===== src/rtl/row_transfer_engine_pkg.sv =====
// ============================================================================
// Module      : row_transfer_engine_pkg
// Description : Shared definitions for the row transfer engine. Holds the
//               mode encodings, the FSM state type and a helper that builds
//               a DDR word address of the form {prefix, row, word}.
// Revision    : 1.0 - initial release
// ============================================================================
`default_nettype none

package row_transfer_engine_pkg;

    // Transfer mode encodings (bit 0 = write phase, bit 1 = read phase)
    localparam logic [1:0] MODE_NONE       = 2'b00;
    localparam logic [1:0] MODE_WRITE      = 2'b01;
    localparam logic [1:0] MODE_READ       = 2'b10;
    localparam logic [1:0] MODE_WRITE_READ = 2'b11;

    typedef enum logic [1:0] {
        ST_IDLE  = 2'd0,
        ST_WRITE = 2'd1,
        ST_READ  = 2'd2,
        ST_DONE  = 2'd3
    } state_t;

    // Builds {prefix, row, word} in a 64-bit container; the caller narrows
    // the result to its own address width.
    function automatic logic [63:0] compose_address(
        input logic [63:0] prefix,
        input logic [63:0] row,
        input logic [63:0] word,
        input int          row_bits,
        input int          word_bits
    );
        return (prefix << (row_bits + word_bits)) | (row << word_bits) | word;
    endfunction

endpackage

`default_nettype wire


===== src/rtl/row_transfer_engine_if.sv =====
// ============================================================================
// Module      : row_transfer_engine_if
// Description : Word-wide DDR controller handshake used by the row transfer
//               engine. master = engine side, slave = controller side.
//   write/writeAddress/writeData   : write request level, address and word
//   writeAcknowledge               : controller consumed one write word
//   read/readAddress               : read request level and address
//   readData/readAcknowledge       : one read word delivered
//   refresh                        : one-cycle refresh request pulse
// Revision    : 1.0 - initial release
// ============================================================================
`default_nettype none

interface row_transfer_engine_if #(
    parameter int ADDR_BITS = 24,
    parameter int WORD_BITS = 16
);
    logic                 write;
    logic [ADDR_BITS-1:0] writeAddress;
    logic [WORD_BITS-1:0] writeData;
    logic                 writeAcknowledge;
    logic                 read;
    logic [ADDR_BITS-1:0] readAddress;
    logic [WORD_BITS-1:0] readData;
    logic                 readAcknowledge;
    logic                 refresh;

    modport master (
        output write, writeAddress, writeData,
        input  writeAcknowledge,
        output read, readAddress,
        input  readData, readAcknowledge,
        output refresh
    );

    modport slave (
        input  write, writeAddress, writeData,
        output writeAcknowledge,
        input  read, readAddress,
        output readData, readAcknowledge,
        input  refresh
    );
endinterface

`default_nettype wire


===== src/rtl/row_transfer_engine_row_word_mux.sv =====
// ============================================================================
// Module      : row_word_mux
// Description : Selects one WORD_BITS-wide word out of a ROW_BITS-wide row.
//   row   : full row, word k at bits [k*WORD_BITS +: WORD_BITS]
//   index : word number to select
//   word  : selected word (zero for an index past the last word)
// Revision    : 1.0 - initial release
// ============================================================================
`default_nettype none

module row_word_mux #(
    parameter int ROW_BITS   = 640,
    parameter int WORD_BITS  = 16,
    parameter int INDEX_BITS = 6
) (
    input  logic [ROW_BITS-1:0]   row,
    input  logic [INDEX_BITS-1:0] index,
    output logic [WORD_BITS-1:0]  word
);
    localparam int WORDS = ROW_BITS / WORD_BITS;

    logic [WORD_BITS-1:0] w_words [WORDS];

    generate
        for (genvar k = 0; k < WORDS; k++) begin : g_word
            assign w_words[k] = row[k*WORD_BITS +: WORD_BITS];
        end
    endgenerate

    always_comb begin
        word = '0;
        for (int k = 0; k < WORDS; k++) begin
            if (index == INDEX_BITS'(k)) begin
                word = w_words[k];
            end
        end
    end
endmodule

`default_nettype wire


===== src/rtl/row_transfer_engine.sv =====
// ============================================================================
// Module      : row_transfer_engine
// Description : Snapshots a display row on start, writes it to DDR one word
//               per acknowledge at {BASE, writeRowIndex, word}, then
//               optionally reads a row from {BASE, readRowIndex, word} into
//               readRow. Modes: 01 write-only, 10 read-only, 11 both.
// Ports       : clk, rst (async, active-low), start, mode, writeRowIndex,
//               readRowIndex, writeRow, readRow, busy, done, ddr (master
//               side of row_transfer_engine_if).
// Options     : ROW_XFER_REFRESH_EN - when defined, refresh pulses on phase
//               entry, every REFRESH_INTERVAL-th acknowledge and the final
//               word of a phase; otherwise refresh is tied low.
// Revision    : 1.0 - initial release
// ============================================================================
`default_nettype none

module row_transfer_engine
    import row_transfer_engine_pkg::*;
#(
    parameter int          ROW_BITS         = 640,
    parameter int          WORD_BITS        = 16,
    parameter int          ROW_INDEX_BITS   = 9,
    parameter int          WORD_INDEX_BITS  = 6,
    parameter int          ADDR_BITS        = 24,
    parameter int unsigned BASE             = 1,
    parameter int          REFRESH_INTERVAL = 18
) (
    input  logic                      clk,
    input  logic                      rst,
    input  logic                      start,
    input  logic [1:0]                mode,
    input  logic [ROW_INDEX_BITS-1:0] writeRowIndex,
    input  logic [ROW_INDEX_BITS-1:0] readRowIndex,
    input  logic [ROW_BITS-1:0]       writeRow,
    output logic [ROW_BITS-1:0]       readRow,
    output logic                      busy,
    output logic                      done,
    row_transfer_engine_if.master     ddr
);
    localparam int WORDS = ROW_BITS / WORD_BITS;
    localparam logic [WORD_INDEX_BITS-1:0] c_LAST_WORD = WORD_INDEX_BITS'(WORDS - 1);

    state_t                    r_state;
    state_t                    w_state_next;
    logic [WORD_INDEX_BITS-1:0] r_word_idx;
    logic [ROW_BITS-1:0]       r_snapshot;
    logic [ROW_INDEX_BITS-1:0] r_write_row_index;
    logic [ROW_INDEX_BITS-1:0] r_read_row_index;
    logic [1:0]                r_mode;
    logic                      w_accept;
    logic                      w_write_ack;
    logic                      w_read_ack;
    logic                      w_last_word;
    logic [WORD_BITS-1:0]      w_write_word;
    logic [ADDR_BITS-1:0]      w_write_address;
    logic [ADDR_BITS-1:0]      w_read_address;

    // Acks only count in the phase they belong to
    assign w_accept    = (r_state == ST_IDLE) && start && (mode != MODE_NONE);
    assign w_write_ack = (r_state == ST_WRITE) && ddr.writeAcknowledge;
    assign w_read_ack  = (r_state == ST_READ) && ddr.readAcknowledge;
    assign w_last_word = (r_word_idx == c_LAST_WORD);

    assign w_write_address = ADDR_BITS'(compose_address(64'(BASE), 64'(r_write_row_index),
                                  64'(r_word_idx), ROW_INDEX_BITS, WORD_INDEX_BITS));
    assign w_read_address  = ADDR_BITS'(compose_address(64'(BASE), 64'(r_read_row_index),
                                  64'(r_word_idx), ROW_INDEX_BITS, WORD_INDEX_BITS));

    row_word_mux #(
        .ROW_BITS   (ROW_BITS),
        .WORD_BITS  (WORD_BITS),
        .INDEX_BITS (WORD_INDEX_BITS)
    ) u_write_mux (
        .row   (r_snapshot),
        .index (r_word_idx),
        .word  (w_write_word)
    );

    always_ff @(posedge clk or negedge rst) begin
        if (!rst) begin
            r_state <= ST_IDLE;
        end else begin
            r_state <= w_state_next;
        end
    end

    // Outputs are decoded from the state so they are zero outside a phase
    always_comb begin
        w_state_next     = r_state;
        busy             = 1'b0;
        done             = 1'b0;
        ddr.write        = 1'b0;
        ddr.writeAddress = '0;
        ddr.writeData    = '0;
        ddr.read         = 1'b0;
        ddr.readAddress  = '0;
        case (r_state)
            ST_IDLE: begin
                if (w_accept) begin
                    w_state_next = (mode == MODE_READ) ? ST_READ : ST_WRITE;
                end
            end
            ST_WRITE: begin
                busy             = 1'b1;
                ddr.write        = 1'b1;
                ddr.writeAddress = w_write_address;
                ddr.writeData    = w_write_word;
                if (w_write_ack && w_last_word) begin
                    w_state_next = (r_mode == MODE_WRITE_READ) ? ST_READ : ST_DONE;
                end
            end
            ST_READ: begin
                busy            = 1'b1;
                ddr.read        = 1'b1;
                ddr.readAddress = w_read_address;
                if (w_read_ack && w_last_word) begin
                    w_state_next = ST_DONE;
                end
            end
            ST_DONE: begin
                busy         = 1'b1;
                done         = 1'b1;
                w_state_next = ST_IDLE;
            end
            default: w_state_next = ST_IDLE;
        endcase
    end

    // Word counter wraps to zero at each phase end, which also makes it the
    // word-0 index for the read phase on the write-to-read handover edge.
    always_ff @(posedge clk or negedge rst) begin
        if (!rst) begin
            r_word_idx        <= '0;
            r_snapshot        <= '0;
            r_write_row_index <= '0;
            r_read_row_index  <= '0;
            r_mode            <= MODE_NONE;
            readRow           <= '0;
        end else begin
            if (w_accept) begin
                r_word_idx        <= '0;
                r_snapshot        <= writeRow;
                r_write_row_index <= writeRowIndex;
                r_read_row_index  <= readRowIndex;
                r_mode            <= mode;
            end else if (w_write_ack || w_read_ack) begin
                r_word_idx <= w_last_word ? '0 : r_word_idx + 1'b1;
            end
            if (w_read_ack) begin
                readRow[r_word_idx*WORD_BITS +: WORD_BITS] <= ddr.readData;
            end
        end
    end

`ifdef ROW_XFER_REFRESH_EN
    localparam int REF_CNT_BITS = $clog2(REFRESH_INTERVAL + 1);

    logic [REF_CNT_BITS-1:0] r_ref_cnt;
    logic                    r_refresh;
    logic                    w_phase_ack;
    logic                    w_interval_hit;

    assign w_phase_ack    = w_write_ack || w_read_ack;
    assign w_interval_hit = w_phase_ack && (r_ref_cnt == REF_CNT_BITS'(REFRESH_INTERVAL - 1));

    // The last write ack is also the read-phase entry, so OR-ing the causes
    // yields a single pulse for that edge.
    always_ff @(posedge clk or negedge rst) begin
        if (!rst) begin
            r_ref_cnt <= '0;
            r_refresh <= 1'b0;
        end else begin
            r_refresh <= w_accept || w_interval_hit || (w_phase_ack && w_last_word);
            if (w_accept || w_interval_hit || (w_phase_ack && w_last_word)) begin
                r_ref_cnt <= '0;
            end else if (w_phase_ack) begin
                r_ref_cnt <= r_ref_cnt + 1'b1;
            end
        end
    end

    assign ddr.refresh = r_refresh;
`else
    assign ddr.refresh = 1'b0;
`endif

endmodule

`default_nettype wire


===== src/flat_wrapper.sv =====
// flat-port wrapper written by rule: the top's interface ports become plain ports
module row_transfer_engine_flat import row_transfer_engine_pkg::*;
#(
    parameter int          ROW_BITS         = 640,
    parameter int          WORD_BITS        = 16,
    parameter int          ROW_INDEX_BITS   = 9,
    parameter int          WORD_INDEX_BITS  = 6,
    parameter int          ADDR_BITS        = 24,
    parameter int unsigned BASE             = 1,
    parameter int          REFRESH_INTERVAL = 18
)
  (clk, rst, start, mode, writeRowIndex, readRowIndex, writeRow, readRow, busy, done, ddr_write, ddr_writeAddress, ddr_writeData, ddr_writeAcknowledge, ddr_read, ddr_readAddress, ddr_readData, ddr_readAcknowledge, ddr_refresh);
  row_transfer_engine_if #(.ADDR_BITS(ADDR_BITS), .WORD_BITS(WORD_BITS)) ddr_i ();
  input  logic clk;
  input  logic rst;
  input  logic start;
  input  logic [1:0] mode;
  input  logic [ROW_INDEX_BITS-1:0] writeRowIndex;
  input  logic [ROW_INDEX_BITS-1:0] readRowIndex;
  input  logic [ROW_BITS-1:0] writeRow;
  output logic [ROW_BITS-1:0] readRow;
  output logic busy;
  output logic done;
  output wire logic [$bits(ddr_i.write)-1:0] ddr_write;
  output wire logic [$bits(ddr_i.writeAddress)-1:0] ddr_writeAddress;
  output wire logic [$bits(ddr_i.writeData)-1:0] ddr_writeData;
  input wire logic [$bits(ddr_i.writeAcknowledge)-1:0] ddr_writeAcknowledge;
  output wire logic [$bits(ddr_i.read)-1:0] ddr_read;
  output wire logic [$bits(ddr_i.readAddress)-1:0] ddr_readAddress;
  input wire logic [$bits(ddr_i.readData)-1:0] ddr_readData;
  input wire logic [$bits(ddr_i.readAcknowledge)-1:0] ddr_readAcknowledge;
  output wire logic [$bits(ddr_i.refresh)-1:0] ddr_refresh;
  assign ddr_write = ddr_i.write;
  assign ddr_writeAddress = ddr_i.writeAddress;
  assign ddr_writeData = ddr_i.writeData;
  assign ddr_i.writeAcknowledge = ddr_writeAcknowledge;
  assign ddr_read = ddr_i.read;
  assign ddr_readAddress = ddr_i.readAddress;
  assign ddr_i.readData = ddr_readData;
  assign ddr_i.readAcknowledge = ddr_readAcknowledge;
  assign ddr_refresh = ddr_i.refresh;
  row_transfer_engine #(.ROW_BITS(ROW_BITS), .WORD_BITS(WORD_BITS), .ROW_INDEX_BITS(ROW_INDEX_BITS), .WORD_INDEX_BITS(WORD_INDEX_BITS), .ADDR_BITS(ADDR_BITS), .BASE(BASE), .REFRESH_INTERVAL(REFRESH_INTERVAL)) u_core (.clk(clk), .rst(rst), .start(start), .mode(mode), .writeRowIndex(writeRowIndex), .readRowIndex(readRowIndex), .writeRow(writeRow), .readRow(readRow), .busy(busy), .done(done), .ddr(ddr_i));
endmodule

===== config.mk =====
export PLATFORM = ihp-sg13g2
export DESIGN_NAME = row_transfer_engine_flat
export DESIGN_NICKNAME = d
export VERILOG_FILES = /design/src/rtl/row_transfer_engine_pkg.sv /design/src/rtl/row_transfer_engine_if.sv /design/src/rtl/row_transfer_engine_row_word_mux.sv /design/src/rtl/row_transfer_engine.sv /design/src/flat_wrapper.sv
export SDC_FILE = /design/constraint.sdc
export NUM_CORES = 2
export LEC_CHECK = 0
export BUFFER_PORTS_ARGS = -buffer_cell sg13g2_buf_2
export CAP_MARGIN = 20
export CORE_MARGIN = 20
export CORE_UTILIZATION = 55
export CTS_CLUSTER_DIAMETER = 80
export DETAILED_ROUTE_END_ITERATION = 10
export MAX_ROUTING_LAYER = Metal4
export PLACE_DENSITY = 0.89
export SYNTH_ARGS = -nofsm -noshare
export SYNTH_HDL_FRONTEND = slang
export SYNTH_SLANG_ARGS = --single-unit

===== constraint.sdc =====
create_clock -name clk -period 2.7 [get_ports clk]
set_clock_uncertainty 0.2 [all_clocks]
set_input_delay 0.135 -clock clk [delete_from_list [all_inputs] [get_ports clk]]
set_output_delay 0.135 -clock clk [all_outputs]
set_load 0.02 [all_outputs]

# ---- Word-level counts from Yosys, hierarchy flattened
# Cells that the tools add are included.
dict set report word_totals {
  memories 0
  elab_cells 130
  latch_bits 0
  ff_bits 1308
  rom_bits 0
  ram_bits 0
}
dict set report op_classes {
  eq_ne 47
  muxes 57
  div_mod_pow 0
  add_sub_neg 2
  n_shift 2
  reduce_logical 13
  multipliers 0
  order_cmp 0
  bitwise 2
}
# cell count
set ops {}
lappend ops {{two-way mux 16 bit} 41}
lappend ops {{bitwise mux 640 bit} 1}
lappend ops {{variable shift 16 x 34 -> 640 bit, first input constant} 1}
lappend ops {{indexed part select 16 x 34 -> 640 bit} 1}
lappend ops {{equality test 6 x 5 -> 1 bit, second input constant} 16}
lappend ops {{equality test 6 x 4 -> 1 bit, second input constant} 8}
lappend ops {{equality test 6 bit, second input constant} 8}
lappend ops {{two-way mux 24 bit} 2}
lappend ops {{negation 10 -> 34 bit} 1}
lappend ops {{OR 16 x 6 -> 16 bit} 2}
lappend ops {{equality test 6 x 3 -> 1 bit, second input constant} 4}
lappend ops {{two-way mux 6 bit} 3}
lappend ops {{equality test 6 x 2 -> 1 bit, second input constant} 2}
lappend ops {{equality test 2 bit, second input constant} 4}
lappend ops {{two-way mux 2 bit} 4}
lappend ops {{one-hot mux 2 bit (4 select lines)} 1}
lappend ops {{adder 6 x 1 -> 6 bit, second input constant} 1}
lappend ops {{equality test 6 x 1 -> 1 bit, second input constant} 1}
lappend ops {{logical AND 1 bit} 6}
lappend ops {{logical NOT 6 bit} 1}
lappend ops {{two-way mux 1 bit} 5}
lappend ops {{inequality test 2 bit, second input constant} 2}
lappend ops {{nonzero test 2 bit} 2}
lappend ops {{AND reduction 3 bit} 1}
lappend ops {{5 further kinds} 5}

# ---- Logic depth before layout (Yosys ltp)
dict set report depth {
  word_depth 42
  depth_mapped 12
  mapped_depth_nobuf 7
}

# ---- Hierarchy
# A second synthesis with hierarchy kept.
dict set report hier_totals {
  cells_unflattened 4220
  area_unflattened_um2 100597.8
}
# module cells_each instances seq_area_each_um2 area_each_um2
set modules_own_cells {}
lappend modules_own_cells {row_transfer_engine 3554 1 64077.4 92739.4}
lappend modules_own_cells {row_word_mux 666 1 0.0 7858.4}

# ---- Worst setup path before layout
# No wires, ideal clock.
dict set report synth_timing {
  path_type {register -> output}
  start {register u_core.r_word_idx[4]}
  end {output ddr_writeData[13]}
  path_stages_with_launch 12
  n_path_buf 5
  arrival_ns 1.206
  setup_slack_ns 1.159
  path_cell_list {dfrbpq_1 buf_8 or2_1 buf_4 buf_16 buf_16 nor3_2 buf_8 a22oi_1 nand4_1 nor4_2 a21oi_1}
}
dict set report synth_between {
  elab_chain_len 42
  elab_cells_between_ends 81
  cone_classes {39 x eq/ne; 41 x mux; 1 x reduce/logical}
}
# item line_no
set synth_rtl {}
lappend synth_rtl {{start: declaration} row_transfer_engine.sv:45} ;# logic [WORD_INDEX_BITS-1:0] r_word_idx;
lappend synth_rtl {{start signal: assignment} row_transfer_engine.sv:147} ;# r_word_idx <= w_last_word ? '0 : r_word_idx + 1'b1;
lappend synth_rtl {{logical NOT 6 bit} row_transfer_engine_row_word_mux.sv:33} ;# if (index == INDEX_BITS'(k)) begin
lappend synth_rtl {{two-way mux 16 bit (39 in series)} row_transfer_engine_row_word_mux.sv:33}
lappend synth_rtl {{two-way mux 16 bit (*)} row_transfer_engine_row_word_mux.sv:33}
lappend synth_rtl {{two-way mux 16 bit (*)} row_transfer_engine.sv:97} ;# case (r_state)
lappend synth_rtl {{end: declaration} flat_wrapper.sv:26} ;# output wire logic [$bits(ddr_i.writeData)-1:0] ddr_writeData;
# Every way passes the cells marked *; elsewhere a longest branch is shown, timed or not.

# ---- Worst setup path after layout
dict set report layout_timing {
  start {register u_core.r_word_idx[3]}
  end {output ddr_writeData[5]}
}
# Same word-level chain as after synthesis.

==> metrics.md <==
| Metric | Value |
|---|---|
| Mapped Avg Cell Area | 23.1 µm² |
| Net Sw Power | 0.0236 W |
| Multi-input logic area | 32,500 µm² |
| RD Place Congestion | 0.837 |
| Synth cell types | 38 |
| Startpoint types | register |
| Top post-synthesis cells by area | dfrbpq_1 62%, mux2_1 15%, o21ai_1 4.7% |
| Global-route wire length before repair | 651,000 µm |
| PwrDens | 535 nW/µm² |
| Critical-path maximum fanout | 7 |
| Tap cells | 0 |
| TritonCTS Buffers | 217 |
| Period utilization | 134% |
| Row cnt | 113 |
| Failing checks | design-rule violations, negative hold slack, max-fanout violations, negative setup slack |
| Via density | 9.14 |
| Post-DP HPWL | 282,000 µm |
| DIE AREA | 223,000 µm² |
| WP buf/inv | 5 |
| TritonCTS clock tree | done |
| Count of pins over their slew limit | 0 |
| RSZ-0062 raised after global routing | true |
| DRT iter0 DRCs | 14,900 |
| Worst endpoint required time | 2.37 ns |
| Tmin final | 3.63 ns |
| Slew HR | 54.0% |
| Run status | complete, but fails checks |
| Post-synth top cells | 1,308 x dfrbpq_1, 830 x mux2_1, 649 x nand2_1 |
| CP Cell Sequence | buf_8 -> buf_16 -> buf_2 -> buf_2 -> nor2b_1 -> a21oi_1 -> o21ai_1 -> a21o_1 -> nor4_2 -> a21oi_2 -> buf_8 |
| Most common cell in the netlist | dfrbpq_1 |
| Reg area | 64,100 µm² |
| Min Hold Slack | -0.0174 ns |
| Reg power frac | 49.5% |
| Worst r2r dst | u_core.r_state[0] |
| Mapped Cells | 4,461 |
| Share of the synthesized area in the top cell type | 62.3% |
| Worst setup path class | reg -> out |
| Setup violators final | 22 |
| CTS max path bufs | 4 |
| R2R depth | 10 |
| Synth Cell Area | 103,000 µm² |
| Placed cell count | 6,198 |
| Clock transition at path regs | 0.03 ns |
| Reg2Reg Launch Point | u_core.r_word_idx[1] |
| CTS HTree Levels | 5 |
| Leakage dissipation | 4320 nW |
| Num Clock Sinks | 1,308 |
| Vias in the first global route | 57,300 |
| Worst-Margin Slew | 1.15 ns |
| Part of the Yosys area used for sequential elements | 62.3% |
| Post-route ant nets | 0 |
| CP max stage delay | 0.42 ns |
| Max_cap viols | 0 |
| Total power | 0.0776 W |
| Fillers | 4,891 |
| Core box area | 185,000 µm² |
| Largest net degree at the start of global routing | 17 |
| Clock Tree Root | buf_16 |
| TritonRoute pass-1 iters | 11 |
| Sw frac | 30.4% |
| Hold Path Cell Cnt | 3 |
| Combinational power share | 24.9% |
| Area Overhead vs Synth | 41.1% |
| Die W | 472 µm |
| Max-fanout violation count | 1 |
| Synth area leader | dfrbpq_1 |
| Worst-Skew Late Latency | 0.47 ns |
| Clock share of power | 25.6% |
| Initial Util | 55.8% |
| Remaining global-route overflow | 0 |
| Final non-filler cell total | 7,602 |
| Total track usage | 38.0% |
| Hold Path End | u_core.r_snapshot[64] |
| Fmax | 0.276 GHz |
| Nets | 8,251 |
| R2r setup slk | -0.34 ns |
| WL final | 555,000 µm |
| Port bufs | 1,372 |
| Yosys warns | 1 |
| Die height | 472 µm |
| Detailed-route DRC error count | 378 |
| HP Class | in -> reg |
| #FFs+latches synth | 1,308 |
| Hold_sp | writeRow[64] |
| Antenna violations before repair | 8 |
| Final Hold Fails | 3 |
| CP Capture Type | primary output |
| Delay-heaviest family, CP | compound AO/OA/AOI/OAI gates |
| Share of post-route cells with drive strength above 1 | 26.1% |
| Wire per inst | 73.0 µm |
| Top FF cell, synth | dfrbpq_1 |
| CP arrival | 3.29 ns |
| Peak supply drop | 17.3 mV |
| Slowest-stage cell, CP | nor4_2 |
| Final worst slack | -0.927 ns |
| Via count | 69,500 |
| # IOs | 1,390 |
| Setup Slack @ Placement | 0.111 ns |
| Int Power | 0.0540 W |
-- state kept, by name, summed over array words and instances (netlist names) --
signal / count
u_core.r_snapshot: 640
u_core.r_mode: 2
u_core.r_write_row_index: 9
u_core.r_read_row_index: 9
u_core.r_state: 2
u_core.readRow: 640
u_core.r_word_idx: 6
-- timing repair --
item | 4_1_cts | 5_1_grt
hold endpoints to repair | 880 | 116
gates resized for setup | 81 | 200
setup buffers | 57 | 70
hold buffers | 913 | 116
setup endpoints to repair | 16 | 16
pin swaps | 39 | 82
-- worst register-to-register path: cells and delay by family, from the launching register on --
family	cells	stage delay (ns)
compound gates	1	0.16
buf+inv	6	1.40
simple gates	3	0.88
flops	1	0.25
-- cell type report --
| type | instances | share of cell area [%] |
|---|---|---|
| Sequential cell | 1308 | 44.2 |
| Tie cell | 17 | 0.0850 |
| Multi-Input combinational cell | 2700 | 22.4 |
| Clock buffer | 231 | 7.20 |
| Antenna cell | 15 | 0.0562 |
| Inverter | 9 | 0.0375 |
| Clock inverter | 5 | 0.0200 |
| Timing Repair Buffer | 3317 | 26.0 |
-- power groups by stage --
stage | Sequential, W | Combinational, W | Clock, W
2_1_floorplan | 0.0356 | 0.00820 | 0
3_3_place_gp | 0.0363 | 0.0119 | 0
3_5_place_dp | 0.0365 | 0.0123 | 0
4_1_cts | 0.0365 | 0.0138 | 0.0185
5_1_grt | 0.0380 | 0.0187 | 0.0200
6_report | 0.0384 | 0.0193 | 0.0199
-- stage by stage --
| stage | util (%) | TNS, ns | area [µm²] |
|---|---|---|---|
| floorplan | - | 0 | 103000 |
| global placement | 62.4 | 0 | 115000 |
| detailed placement | 62.4 | 0 | 115000 |
| CTS | 76.7 | -0.000125 | 141000 |
| global route | 78.7 | -9.74 | 145000 |
| finish | 78.7 | -10.10 | 145000 |
-- layer usage --
metal	GRT usage, %	vias to the layer above	wire length, µm
Metal1	-	22900	-
Metal4	13.6	0	138000
Metal3	37.9	13000	214000
Metal2	62.7	33600	203000
Metal5	-	-	0
-- cell usage in the layout (no fill, tap or decap), types with 21 or more instances in the layout --
| master | synthesis | final |
|---|---|---|
| buf_2 | 86 | 1465 |
| and2_1 | 42 | 40 |
| o21ai_1 | 534 | 534 |
| nand2_2 | 17 | 21 |
| dfrbpq_1 | 1308 | 1302 |
| nand4_1 | 40 | 40 |
| buf_16 | 5 | 235 |
| buf_8 | 102 | 73 |
| nor3_2 | 36 | 46 |
| dlygate4sd3_1 | 0 | 1029 |
| a22oi_1 | 239 | 239 |
| nand2_1 | 649 | 645 |
| buf_1 | 52 | 694 |
| buf_4 | 198 | 52 |
| nor2_1 | 36 | 29 |
| mux2_1 | 830 | 829 |
| nand3_1 | 60 | 60 |
| nor3_1 | 43 | 33 |
-- cell families after synthesis --
kind of cell | synth area share (%)
compound gates | 7.81
xor+xnor | 0.0423
buf+inv | 6.53
flops | 62.3
mux | 14.9
other cells | 0.00706
simple gates | 8.46
-- worst max path at each step --
| stage | from | end | slack (ns) | cells past startpoint |
|---|---|---|---|---|
| 3_5_place_dp | u_core.r_word_idx[5] | ddr_writeData[4] | 0.11 | 9 |
| 3_3_place_gp | u_core.r_word_idx[0] | ddr_writeData[4] | 0.14 | 9 |
| 5_1_grt | u_core.r_word_idx[0] | ddr_writeData[5] | -0.86 | 11 |
| 2_1_floorplan | u_core.r_word_idx[4] | ddr_writeData[13] | 1.16 | 11 |
| 6_report | u_core.r_word_idx[3] | ddr_writeData[5] | -0.93 | 11 |
| 4_1_cts | u_core.r_word_idx[3] | ddr_writeData[6] | -0.0001 | 8 |
(Power assumes the default switching activity.)
